File: config.mk
export PLATFORM = ihp-sg13g2
export DESIGN_NAME = map_sst_ctrl
export DESIGN_NICKNAME = d
export VERILOG_FILES = /design/src/rtl/map_sst_pkg.sv /design/src/rtl/map_sst_ctrl.sv
export SDC_FILE = /design/constraint.sdc
export NUM_CORES = 1
export LEC_CHECK = 0
export BUFFER_PORTS_ARGS = -buffer_cell sg13g2_buf_2
export CAP_MARGIN = 25
export CORE_MARGIN = 20
export CORE_UTILIZATION = 46
export DETAILED_ROUTE_END_ITERATION = 10
export PLACE_DENSITY = 0.77
export SLEW_MARGIN = 25
export SYNTH_ARGS = -nofsm -noshare
export SYNTH_HDL_FRONTEND = slang
export SYNTH_SLANG_ARGS = --single-unit
File: constraint.sdc
create_clock -name clk -period 0.85 [get_ports clk]
set_input_delay 0.17 -clock clk [delete_from_list [all_inputs] [get_ports clk]]
set_output_delay 0.17 -clock clk [all_outputs]
set_load 0.01 [all_outputs]
File: src/rtl/map_sst_pkg.sv
// map_sst_pkg: shared state encoding and address width for the mapper save-state controller.
package map_sst_pkg;
  localparam int SST_ADDR_BITS = 6;
  typedef enum logic [2:0] {
    IDLE,
    SAVE_ADDR,
    SAVE_DATA,
    LOAD_WAIT,
    LOAD_WR,
    FINISH
  } sst_state_e;
endpackage

File: src/rtl/map_sst_ctrl.sv
// map_sst_ctrl: streams mapper save-state registers out to a host (save) or back in from it (load).
module map_sst_ctrl
  import map_sst_pkg::*;
#(
  parameter int SST_REGS = 64
) (
  input  logic                     clk,
  input  logic                     rst_n,
  input  logic                     start_save,
  input  logic                     start_load,
  input  logic                     abort,
  output logic                     busy,
  output logic                     done,
  output logic [7:0]               out_data,
  output logic                     out_valid,
  input  logic                     out_ready,
  input  logic [7:0]               in_data,
  input  logic                     in_valid,
  output logic                     in_ready,
  output logic                     sst_enable,
  output logic                     sst_we,
  output logic [SST_ADDR_BITS-1:0] sst_addr,
  output logic [7:0]               sst_data_in,
  input  logic [7:0]               sst_data_out
);
  sst_state_e               state_q;
  logic [SST_ADDR_BITS-1:0] idx_q;
  logic [7:0]               out_data_q;
  logic [7:0]               sst_data_in_q;
  logic                     last;
  assign last = idx_q == SST_ADDR_BITS'(SST_REGS - 1);
  // Abort takes priority over any handshake, so no write or byte is committed on that edge.
  always_ff @(posedge clk) begin
    if (!rst_n) begin
      state_q       <= IDLE;
      idx_q         <= '0;
      out_data_q    <= '0;
      sst_data_in_q <= '0;
    end else if (abort && state_q != IDLE) begin
      state_q <= IDLE;
    end else begin
      case (state_q)
        IDLE: begin
          idx_q   <= '0;
          state_q <= start_save ? SAVE_ADDR : start_load ? LOAD_WAIT : IDLE;
        end
        SAVE_ADDR: begin
          out_data_q <= sst_data_out;
          state_q    <= SAVE_DATA;
        end
        SAVE_DATA: if (out_ready) begin
          idx_q   <= last ? idx_q : idx_q + SST_ADDR_BITS'(1);
          state_q <= last ? FINISH : SAVE_ADDR;
        end
        LOAD_WAIT: if (in_valid) begin
          sst_data_in_q <= in_data;
          state_q       <= LOAD_WR;
        end
        LOAD_WR: begin
          idx_q   <= last ? idx_q : idx_q + SST_ADDR_BITS'(1);
          state_q <= last ? FINISH : LOAD_WAIT;
        end
        default: state_q <= IDLE;
      endcase
    end
  end
  assign sst_enable  = state_q != IDLE;
  assign busy        = sst_enable;
  assign done        = state_q == FINISH;
  assign out_valid   = state_q == SAVE_DATA;
  assign in_ready    = state_q == LOAD_WAIT;
  assign sst_we      = state_q == LOAD_WR;
  assign sst_addr    = sst_enable ? idx_q : '0;
  assign out_data    = out_data_q;
  assign sst_data_in = sst_data_in_q;
endmodule

==> results of run 1 <==
registers in the layout, summed over array words and instances (netlist names):
| signal | count |
|---|---|
| out_data | 8 |
| state_q | 3 |
| idx_q | 6 |
| sst_data_in | 8 |
routing by layer:
layer	vias up	track usage [%]	wire length [microns]
Metal1	738	-	-
Metal2	531	15.5	3150
Metal3	13	8.69	2190
Metal4	0	0	54
Metal5	-	0	0
cell type report:
cell class | count | area [sq um] | area share [%]
Timing Repair Buffer | 93 | 958 | 26.1
Clock inverter | 3 | 16.3 | 0.445
Clock buffer | 5 | 72.6 | 1.98
Tie cell | 25 | 181 | 4.94
Inverter | 11 | 67.1 | 1.83
Sequential cell | 25 | 1230 | 33.5
Multi-Input combinational cell | 106 | 1140 | 31.2
power by group through the flow:
| stage | combinational (W) | clock [W] | sequential [W] |
|---|---|---|---|
| after global placement | 0.000422 | 0 | 0.00169 |
| final | 0.000533 | 0.000494 | 0.00168 |
| after global routing | 0.000586 | 0.000553 | 0.00168 |
| after floorplan | 0.000260 | 0 | 0.00169 |
| after CTS | 0.000501 | 0.000512 | 0.00168 |
| after detailed placement | 0.000427 | 0 | 0.00170 |
critical path: cells and delay by family (launching register included):
kind	cells	cell delay, ns
buffers and inverters	4	0.32
DFF	1	0.20
and+or+nand+nor	2	0.15
synthesized netlist by cell type:
library cell	number	area share, %
dfrbpq_1	25	48
a21oi_1	17	6.1
nor2_1	14	4.0
nand2_1	12	3.4
and2_1	10	3.6
inv_1	10	2.1
nand2b_1	10	3.6
mux2_1	8	5.7
nand3_1	6	2.1
o21ai_1	5	1.8
a221oi_1	3	1.7
a22oi_1	3	1.3
buf_1	3	0.86
buf_8	3	2.8
nor3_1	3	1.1
a21o_1	2	1.0
and4_1	2	1.1
buf_4	2	1.1
nand3b_1	2	1.0
a21oi_2	1	0.57
buf_16	1	1.8
buf_2	1	0.36
inv_2	1	0.29
nand2b_2	1	0.57
nand4_1	1	0.43
nor2_2	1	0.43
nor2b_1	1	0.36
nor2b_2	1	0.50
nor3_2	1	0.64
nor4_1	1	0.43
or4_1	1	0.57
tiehi	1	0.29
path summary, 6_finish.rpt:
kind	cells after the start	endpoint	from
worst max register to register	7	idx_q[2]	state_q[2]
worst min-delay path	3	sst_data_in[2]	in_data[2]
worst min register to register	2	sst_data_in[0]	sst_data_in[0]
worst max-delay path	6	out_valid	state_q[2]
layout by cell type, fill, tap and decap left out, types with 8 or more instances in the layout:
cell	synthesis	layout
inv_1	10	12
buf_1	3	23
tiehi	1	25
nand2b_1	10	10
nor2_1	14	8
a21oi_1	17	14
buf_2	1	58
dfrbpq_1	25	22
mux2_1	8	8
buf_8	3	10
and2_1	10	10
per-stage QoR:
step	util (%)	hold WS, ns
3_5_place_dp	65.5	0.289
3_3_place_gp	65.5	0.284
2_1_floorplan	-	0.275
6_report	73.0	0.145
4_1_cts	70.5	0.135
5_1_grt	73.0	0.137
logic make-up after synthesis:
| kind of cell | after synthesis | synth area share [%] |
|---|---|---|
| multiplexers | 8 | 5.72 |
| other | 1 | 0.286 |
| buffers and inverters | 21 | 9.37 |
| AO/OA/AOI/OAI | 31 | 12.4 |
| AND/OR/NAND/NOR | 67 | 23.9 |
| flip-flops | 25 | 48.3 |
repair_timing:
item | 4_1_cts | 5_1_grt
gates cloned | 0 | 0
setup endpoints to repair | 37 | 37
setup buffers | 9 | 2
pin swaps | 9 | 14
hold buffers | 0 | 0
gates resized for setup | 18 | 24
==> metrics.txt, run 1 <==
Tmin final 1.03 ns; R2R setup slack -0.17 ns; Slew Viols, Final 0; internal power 0.00217 W; tap cells 0; clock skew 0.00726 ns; Worst Tran Pin Value 0.212 ns; nature of the critical path endpoint output pin; DP Area 3290 sq um; antenna cell count 0; slew margin rel. 91.6%; share of layout cells above drive strength 1 39.2%; first-pass GRT wire length 8320 microns; Routability Congestion 0.529; clock tree buffer depth 2; static leakage power 111 nW; max_cap viols 0; First-pass DRT Iterations 4; CTS H-tree lvls 2; worst path cell trace buf_8, buf_8, nand2b_1, buf_1, nor2_1, buf_2; Post-Syn Instances 153; pin count of the biggest net entering global routing 9; Yosys warnings 1; setup_tns -4.19 ns; Clock power frac 18.3%; Post-DP HPWL 4190 microns; total CTS buffers 5; cell mode on critical path buf_8; via/cell ratio 4.78; Worst Path Required 0.68 ns; Sw Pwr 0.000535 W; sequential element share of the synthesized area 48.3%; cell area after layout 3670 sq um; worst hold path type in -> reg; Ports 51; Power Total 0.00270 W; I/O Buffers 50; Routed WL 5390 microns; PD cells 737 nW/um^2; clock-pin slew on the worst setup and hold paths 0.05 ns; DIE HEIGHT 114 microns; clock sink total 25; Syn-to-layout area delta 44.7%; Core Rows 18; final std cells w/o fill 268; Place WS -0.0812 ns; Crit Path Max Fanout 3; final hold violation count 0; worst skew pair latency 0.19 ns; maximum VDD drop 10.1 mV; CP peak stage delay 0.20 ns; Yosys reg bits 25; Yosys cell types 32; Comb power frac 19.7%; Setup crit start kind flop; final worst setup slack -0.176 ns; routed len/inst 20.1 microns; CTS tree built; final period utilization 121%; sw frac 19.8%; DIE AREA 13100 sq um; fmax 974 MHz; syn avg cell area 16.6 sq um; # DRC 0; fill count 241; failing checks setup timing; post-route ant nets 0; vias in the first global route 1336; global route overflow 0; Initial Util 50.4%; Net count, final 290; final setup fails 37; max-fanout violation count 0; RSZ-0062 raised after global routing true; slowest CP cell dfrbpq_2; status finished with violations; Overall Global Routing Usage 5.84%; DRT iter0 DRCs 57; Die Width 114 microns; dpl cells 249; part of the power in registers 62.0%; Worst EP arrival 0.86 ns; core area 5030 sq um; root buffer cell buf_4; vias 1282; initial antenna violation count 0; kind of critical path reg -> out; Netlist Area Pre-Place 2540 sq um
(Power assumes the default switching activity.)
==> run 2, diff against run 1 <==
--- a/config.mk
+++ b/config.mk
@@ -5,12 +5,14 @@
 export SDC_FILE = /design/constraint.sdc
 export NUM_CORES = 1
 export LEC_CHECK = 0
+export ABC_AREA = 1
 export BUFFER_PORTS_ARGS = -buffer_cell sg13g2_buf_2
 export CAP_MARGIN = 25
 export CORE_MARGIN = 20
-export CORE_UTILIZATION = 46
+export CORE_UTILIZATION = 45
 export DETAILED_ROUTE_END_ITERATION = 10
-export PLACE_DENSITY = 0.77
+export PLACE_DENSITY = 0.76
+export RECOVER_POWER = 100
 export SLEW_MARGIN = 25
 export SYNTH_ARGS = -nofsm -noshare
 export SYNTH_HDL_FRONTEND = slang
==> metrics.txt, run 2 <==
status finished with violations; failing checks setup timing; global route overflow 0 (unchanged); total CTS buffers 5 (unchanged); CTS H-tree lvls 2 (unchanged); vias 1381 (+7.7%); Worst Tran Pin Value 0.152 ns (-0.0597 ns); Die Width 112 microns (-1.6%); slowest CP cell dfrbpq_2; Netlist Area Pre-Place 2360 sq um (-7.1%); post-route ant nets 0 (unchanged); first-pass GRT wire length 8470 microns (+1.8%); DP Area 3330 sq um (+1.1%); fmax 996 MHz (+2.2%); Post-DP HPWL 4250 microns (+1.5%); Ports 51 (unchanged); final std cells w/o fill 290 (+8.2%); Synth top area share 52.0% (+3.7 points); Worst EP arrival 1.08 ns (+0.22 ns); CP peak stage delay 0.22 ns (+0.02 ns); Syn-to-layout area delta 54.0%; fill count 246 (+2.1%); static leakage power 99.0 nW (-11%); Metal3 routed WL 2350 microns (+7.3%); Post-Syn Instances 166 (+8.5%); share of layout cells above drive strength 1 33.8% (-5.4 points); Yosys cell types 20 (-38%); First-pass DRT Iterations 4 (unchanged); max_cap viols 0 (unchanged); via/cell ratio 4.76 (-0.45%); count leader, synth inv_1; vias in the first global route 1393 (+4.3%); Hold Buf Count CTS 0 (unchanged); clock-pin slew on the worst setup and hold paths 0.05 ns (about the same); routed len/inst 19.3 microns (-3.9%); clock skew 0.00464 ns (-0.00262 ns); Worst Path Required 0.92 ns (+0.24 ns); I/O Buffers 50 (unchanged); clock sink total 25 (unchanged); kind of critical path reg -> reg; CTS tree built; Routed Metal4 length 115 microns (+110%); clock tree buffer depth 2 (unchanged); Overall Global Routing Usage 6.21% (+0.38 points); Slew Viols, Final 0 (unchanged); cell area after layout 3630 sq um (-1.1%); Place WS -0.106 ns (-0.0252 ns); DIE AREA 12600 sq um (-3.3%); most common cell after layout, fill and taps aside buf_1; top_reg_cell synth dfrbpq_1; critical path's top delay family simple AND/OR/NAND/NOR gates; root buffer cell buf_4; largest cells by area after synthesis dfrbpq_1, a21oi_1, inv_1; setup_tns -3.36 ns (+0.830 ns); nature of the critical path endpoint flop; antenna cell count 0 (unchanged); max-fanout violation count 0 (unchanged); Setup crit start kind flop; crit path buf inv count 2 (-2); Routability Congestion 0.533 (+0.79%); DIE HEIGHT 112 microns (-1.6%); # DRC 0 (unchanged); core area 4900 sq um (-2.6%); sequential element share of the synthesized area 52.0% (+3.7 points); cell mode on critical path nand2_2; PD cells 831 nW/um^2 (+13%); Routed WL 5610 microns (+4.0%); Core Rows 18 (unchanged); Yosys warnings 1 (unchanged); Commonest cells post-synth inv_1, a21oi_1, dfrbpq_1; syn avg cell area 14.2 sq um (-14%); slew margin rel. 93.9% (+2.4 points); final hold violation count 0 (unchanged); final worst setup slack -0.154 ns (+0.0224 ns); most frequent cells in the layout buf_1, buf_2, inv_1, tiehi, dfrbpq_1; dpl cells 273 (+9.6%); Initial Util 48.1% (-2.3 points); Routed Metal2 length 3150 microns (-0.16%); tap cells 0 (unchanged); Yosys reg bits 25 (unchanged); cell taking the most area after synthesis dfrbpq_1; maximum VDD drop 14.4 mV (+43%); worst hold path type in -> reg; worst path cell trace buf_2, nand2_1, nand2_2, nand3_1, buf_4, nand2_2, nand2_2, a21oi_2; RSZ-0062 raised after global routing true; initial antenna violation count 0 (unchanged); pin count of the biggest net entering global routing 9 (unchanged); final period utilization 118% (-2.6 points); Tmin final 1.00 ns (-0.0224 ns); final setup fails 37 (unchanged); DRT iter0 DRCs 94 (+65%); Crit Path Max Fanout 7 (+4); Fin Hold WS 0.178 ns (+0.0329 ns); worst skew pair latency 0.20 ns (about the same); Net count, final 312 (+7.6%)
run 2: metal layers:
layer	GRT usage (%)	vias to the layer above	share of wire [%]
Metal1	-	775	-
Metal2	16.5	581	56
Metal3	9.29	25	42
Metal4	0	0	2.1
Metal5	0	-	0
run 2: worst reg2reg max path, stage by stage, from the launching register on:
cell      delay, ns
dfrbpq_2       0.22
buf_2          0.10
nand2_1        0.10
nand2_2        0.08
nand3_1        0.09
buf_4          0.11
nand2_2        0.06
nand2_2        0.06
a21oi_2        0.07
run 2: repair_timing:
item | 4_1_cts | 5_1_grt
resized for setup | 24 | 13
endpoints found under the setup margin | 37 | 37
setup buffers | 5 | 5
pin swaps | 11 | 6
run 2: final timing paths:
check                            startpoint        endpoint  slack, ns  cells after the start
worst min register to register  out_data[4]     out_data[4]       0.29                      2
worst max register to register   state_q[2]        idx_q[2]      -0.15                      8
worst min-delay path                  rst_n  sst_data_in[3]       0.18                      3
worst max-delay path             state_q[2]        idx_q[2]      -0.15                      8
run 2: cell type report:
type	instances	area [sq um]	share of cell area, %
inverters	33	200	5.50
clock buffers	5	72.6	2.00
clock inverters	3	16.3	0.450
flip-flops and latches	25	1230	34.0
tie cells	25	181	5.00
multi-input cells	101	1050	28.8
repair buffers	98	880	24.2
run 2: cell families (layout without fill, tap and decap cells):
| family | after synthesis | in the layout | share of synthesized area, % |
|---|---|---|---|
| other cells | 1 | 25 | 0.308 |
| buf+inv | 39 | 139 | 9.62 |
| compound gates | 43 | 43 | 16.6 |
| flops | 25 | 25 | 52.0 |
| simple gates | 56 | 56 | 20.3 |
| xor+xnor | 2 | 2 | 1.23 |
run 2: stage by stage:
stage / power, W / utilization (%)
2_1_floorplan: 0.00210 / -
3_3_place_gp: 0.00237 / 68.0
3_5_place_dp: 0.00238 / 68.0
4_1_cts: 0.00298 / 72.7
5_1_grt: 0.00315 / 74.1
6_report: 0.00302 / 74.1
run 2: power by group:
group	internal (W)	switching [W]	total [W]
clock	0.000228	0.000265	0.000494
combinational	0.000358	0.000405	0.000763
sequential	0.00172	0.0000414	0.00176
total	0.00231	0.000712	0.00302
==> run 3, diff against run 2 <==
--- a/config.mk
+++ b/config.mk
@@ -8,7 +8,7 @@
 export ABC_AREA = 1
 export BUFFER_PORTS_ARGS = -buffer_cell sg13g2_buf_2
 export CAP_MARGIN = 25
-export CORE_MARGIN = 20
+export CORE_MARGIN = 22
 export CORE_UTILIZATION = 45
 export DETAILED_ROUTE_END_ITERATION = 10
 export PLACE_DENSITY = 0.76
==> metrics.txt, run 3 (synthesized netlist as in run 2, its figures left out) <==
Net count, final 318 (+1.9%); clock-pin slew on the worst setup and hold paths 0.05 ns (about the same); Tmin final 1.04 ns (+0.0315 ns); setup_tns -4.47 ns (-1.11 ns); Final Core Density 75.1% (+0.96 points); Worst Tran Pin Value 0.170 ns (+0.0181 ns); Reg area 1230 sq um (unchanged); cell mode on critical path nand3_1; clock skew 0.00570 ns (+0.00105 ns); final period utilization 122% (+3.7 points); R2R setup slack -0.19 ns (-0.03 ns); RR Endpoint sst_data_in[0]; Post-DP HPWL 4530 microns (+6.6%); core area 4900 sq um (unchanged); clock tree buffer depth 2 (unchanged); first-pass GRT wire length 8880 microns (+4.8%); Hold Buf Count CTS 0 (unchanged); vias 1415 (+2.5%); most frequent cells in the layout buf_1, buf_2, inv_1, tiehi, dfrbpq_1; Worst EP arrival 1.11 ns (+0.03 ns); Worst Path Required 0.93 ns (about the same); crit path buf inv count 3 (+1); max_cap viols 0 (unchanged); Place WS -0.164 ns (-0.0579 ns); clock sink total 25 (unchanged); post-route ant nets 0 (unchanged); share of layout cells above drive strength 1 31.8% (-2.0 points); RR Startpoint state_q[2]; PD cells 829 nW/um^2 (-0.22%); CTS tree built; Fin Hold WS 0.165 ns (-0.0133 ns); slowest CP cell dfrbpq_2; worst hold path type in -> reg; Ports 51 (unchanged); hold_sp rst_n; fill count 243 (-1.2%); initial antenna violation count 0 (unchanged); DRT iter0 DRCs 61 (-35%); global route overflow 0 (unchanged); antenna cell count 0 (unchanged); Slew Viols, Final 0 (unchanged); Setup crit start kind flop; final hold violation count 0 (unchanged); fmax 966 MHz (-3.0%); root buffer cell buf_4; Syn-to-layout area delta 56.0%; final setup fails 37 (unchanged); CTS H-tree lvls 2 (unchanged); slew margin rel. 93.2% (-0.72 points); First-pass DRT Iterations 4 (unchanged); status finished with violations; Crit Path Max Fanout 5 (-2); DIE HEIGHT 116 microns (+3.6%); Multi-input gate area 1010 sq um (-3.5%); CP peak stage delay 0.21 ns (about the same); RSZ-0062 raised after global routing true; failing checks setup timing; tap cells 0 (unchanged); I/O Buffers 50 (unchanged); pin count of the biggest net entering global routing 9 (unchanged); # DRC 0 (unchanged); critical path's top delay family buffers and inverters; most common cell after layout, fill and taps aside buf_1; Die Width 116 microns (+3.6%); static leakage power 96.9 nW (-2.2%); vias in the first global route 1445 (+3.7%); worst path cell trace inv_4, nand3_1, inv_1, nand3_1, buf_2, o21ai_1, a21oi_2; via/cell ratio 4.78 (+0.39%); Critical Path Start state_q[2]; final worst setup slack -0.185 ns (-0.0315 ns); Overall Global Routing Usage 5.92% (-0.29 points); max-fanout violation count 0 (unchanged); DIE AREA 13500 sq um (+7.2%); Initial Util 48.1% (unchanged); Core Rows 18 (unchanged); kind of critical path reg -> reg; Routability Congestion 0.565 (+5.9%); number of cells on the critical path 7 (-1); nature of the critical path endpoint flop; crit path capture sst_data_in[0]; routed len/inst 19.3 microns (-0.26%); Worst Reg-to-Reg Cells 7 (-1); maximum VDD drop 13.0 mV (-9.9%); total CTS buffers 5 (unchanged); Routed WL 5710 microns (+1.8%); worst skew pair latency 0.20 ns (about the same)
## run 3: cell count changes in the layout (fill, tap and decap cells not counted), sizes merged
| cell | before | now |
|---|---|---|
| buf | 103 | 109 |
## run 3: worst min-delay path by stage
stage / slack (ns) / to / depth (start not counted)
final: 0.16 / sst_data_in[7] / 3
after global routing: 0.17 / out_data[5] / 3
after CTS: 0.16 / sst_data_in[7] / 3
after detailed placement: 0.28 / out_data[3] / 2
after global placement: 0.27 / out_data[0] / 2
after floorplan: 0.28 / idx_q[5] / 2
## run 3: cell type report
type | count | share of cell area (%)
flip-flops and latches | 25 | 33.5
multi-input cells | 101 | 27.5
repair buffers | 104 | 26.0
inverters | 33 | 5.57
tie cells | 25 | 4.93
clock buffers | 5 | 1.97
clock inverters | 3 | 0.444
## run 3: worst register-to-register path: cells and delay by family (launching register included)
kind,cells,stage delay (ns)
AOI/OAI and AO/OA,2,0.19
and+or+nand+nor,2,0.25
DFF,1,0.21
buffers and inverters,3,0.27
## run 3: metrics by stage
step | instances | power, W | area [sq um]
6_report | 296 | 0.00305 | 3680
5_1_grt | 296 | 0.00318 | 3680
4_1_cts | 291 | 0.00303 | 3610
3_5_place_dp | 275 | 0.00240 | 3340
3_3_place_gp | 275 | 0.00239 | 3340
2_1_floorplan | 190 | 0.00210 | 2620
## run 3: what timing repair did
item	CTS	global route
resized for setup	19	20
setup endpoints to repair	37	37
setup buffers	10	8
hold endpoints to repair	0	0
cloned	0	0
pin swaps	10	19
## run 3: power by group
part | internal [W] | total [W] | switching [W]
Sequential | 0.00172 | 0.00176 | 0.0000365
Clock | 0.000228 | 0.000495 | 0.000267
Combinational | 0.000389 | 0.000799 | 0.000410
## run 3: metal layers
metal | GRT usage [%] | routed length [microns]
Metal2 | 15.1 | 3180
Metal3 | 9.26 | 2460
Metal4 | 0 | 63
Metal5 | 0 | 0
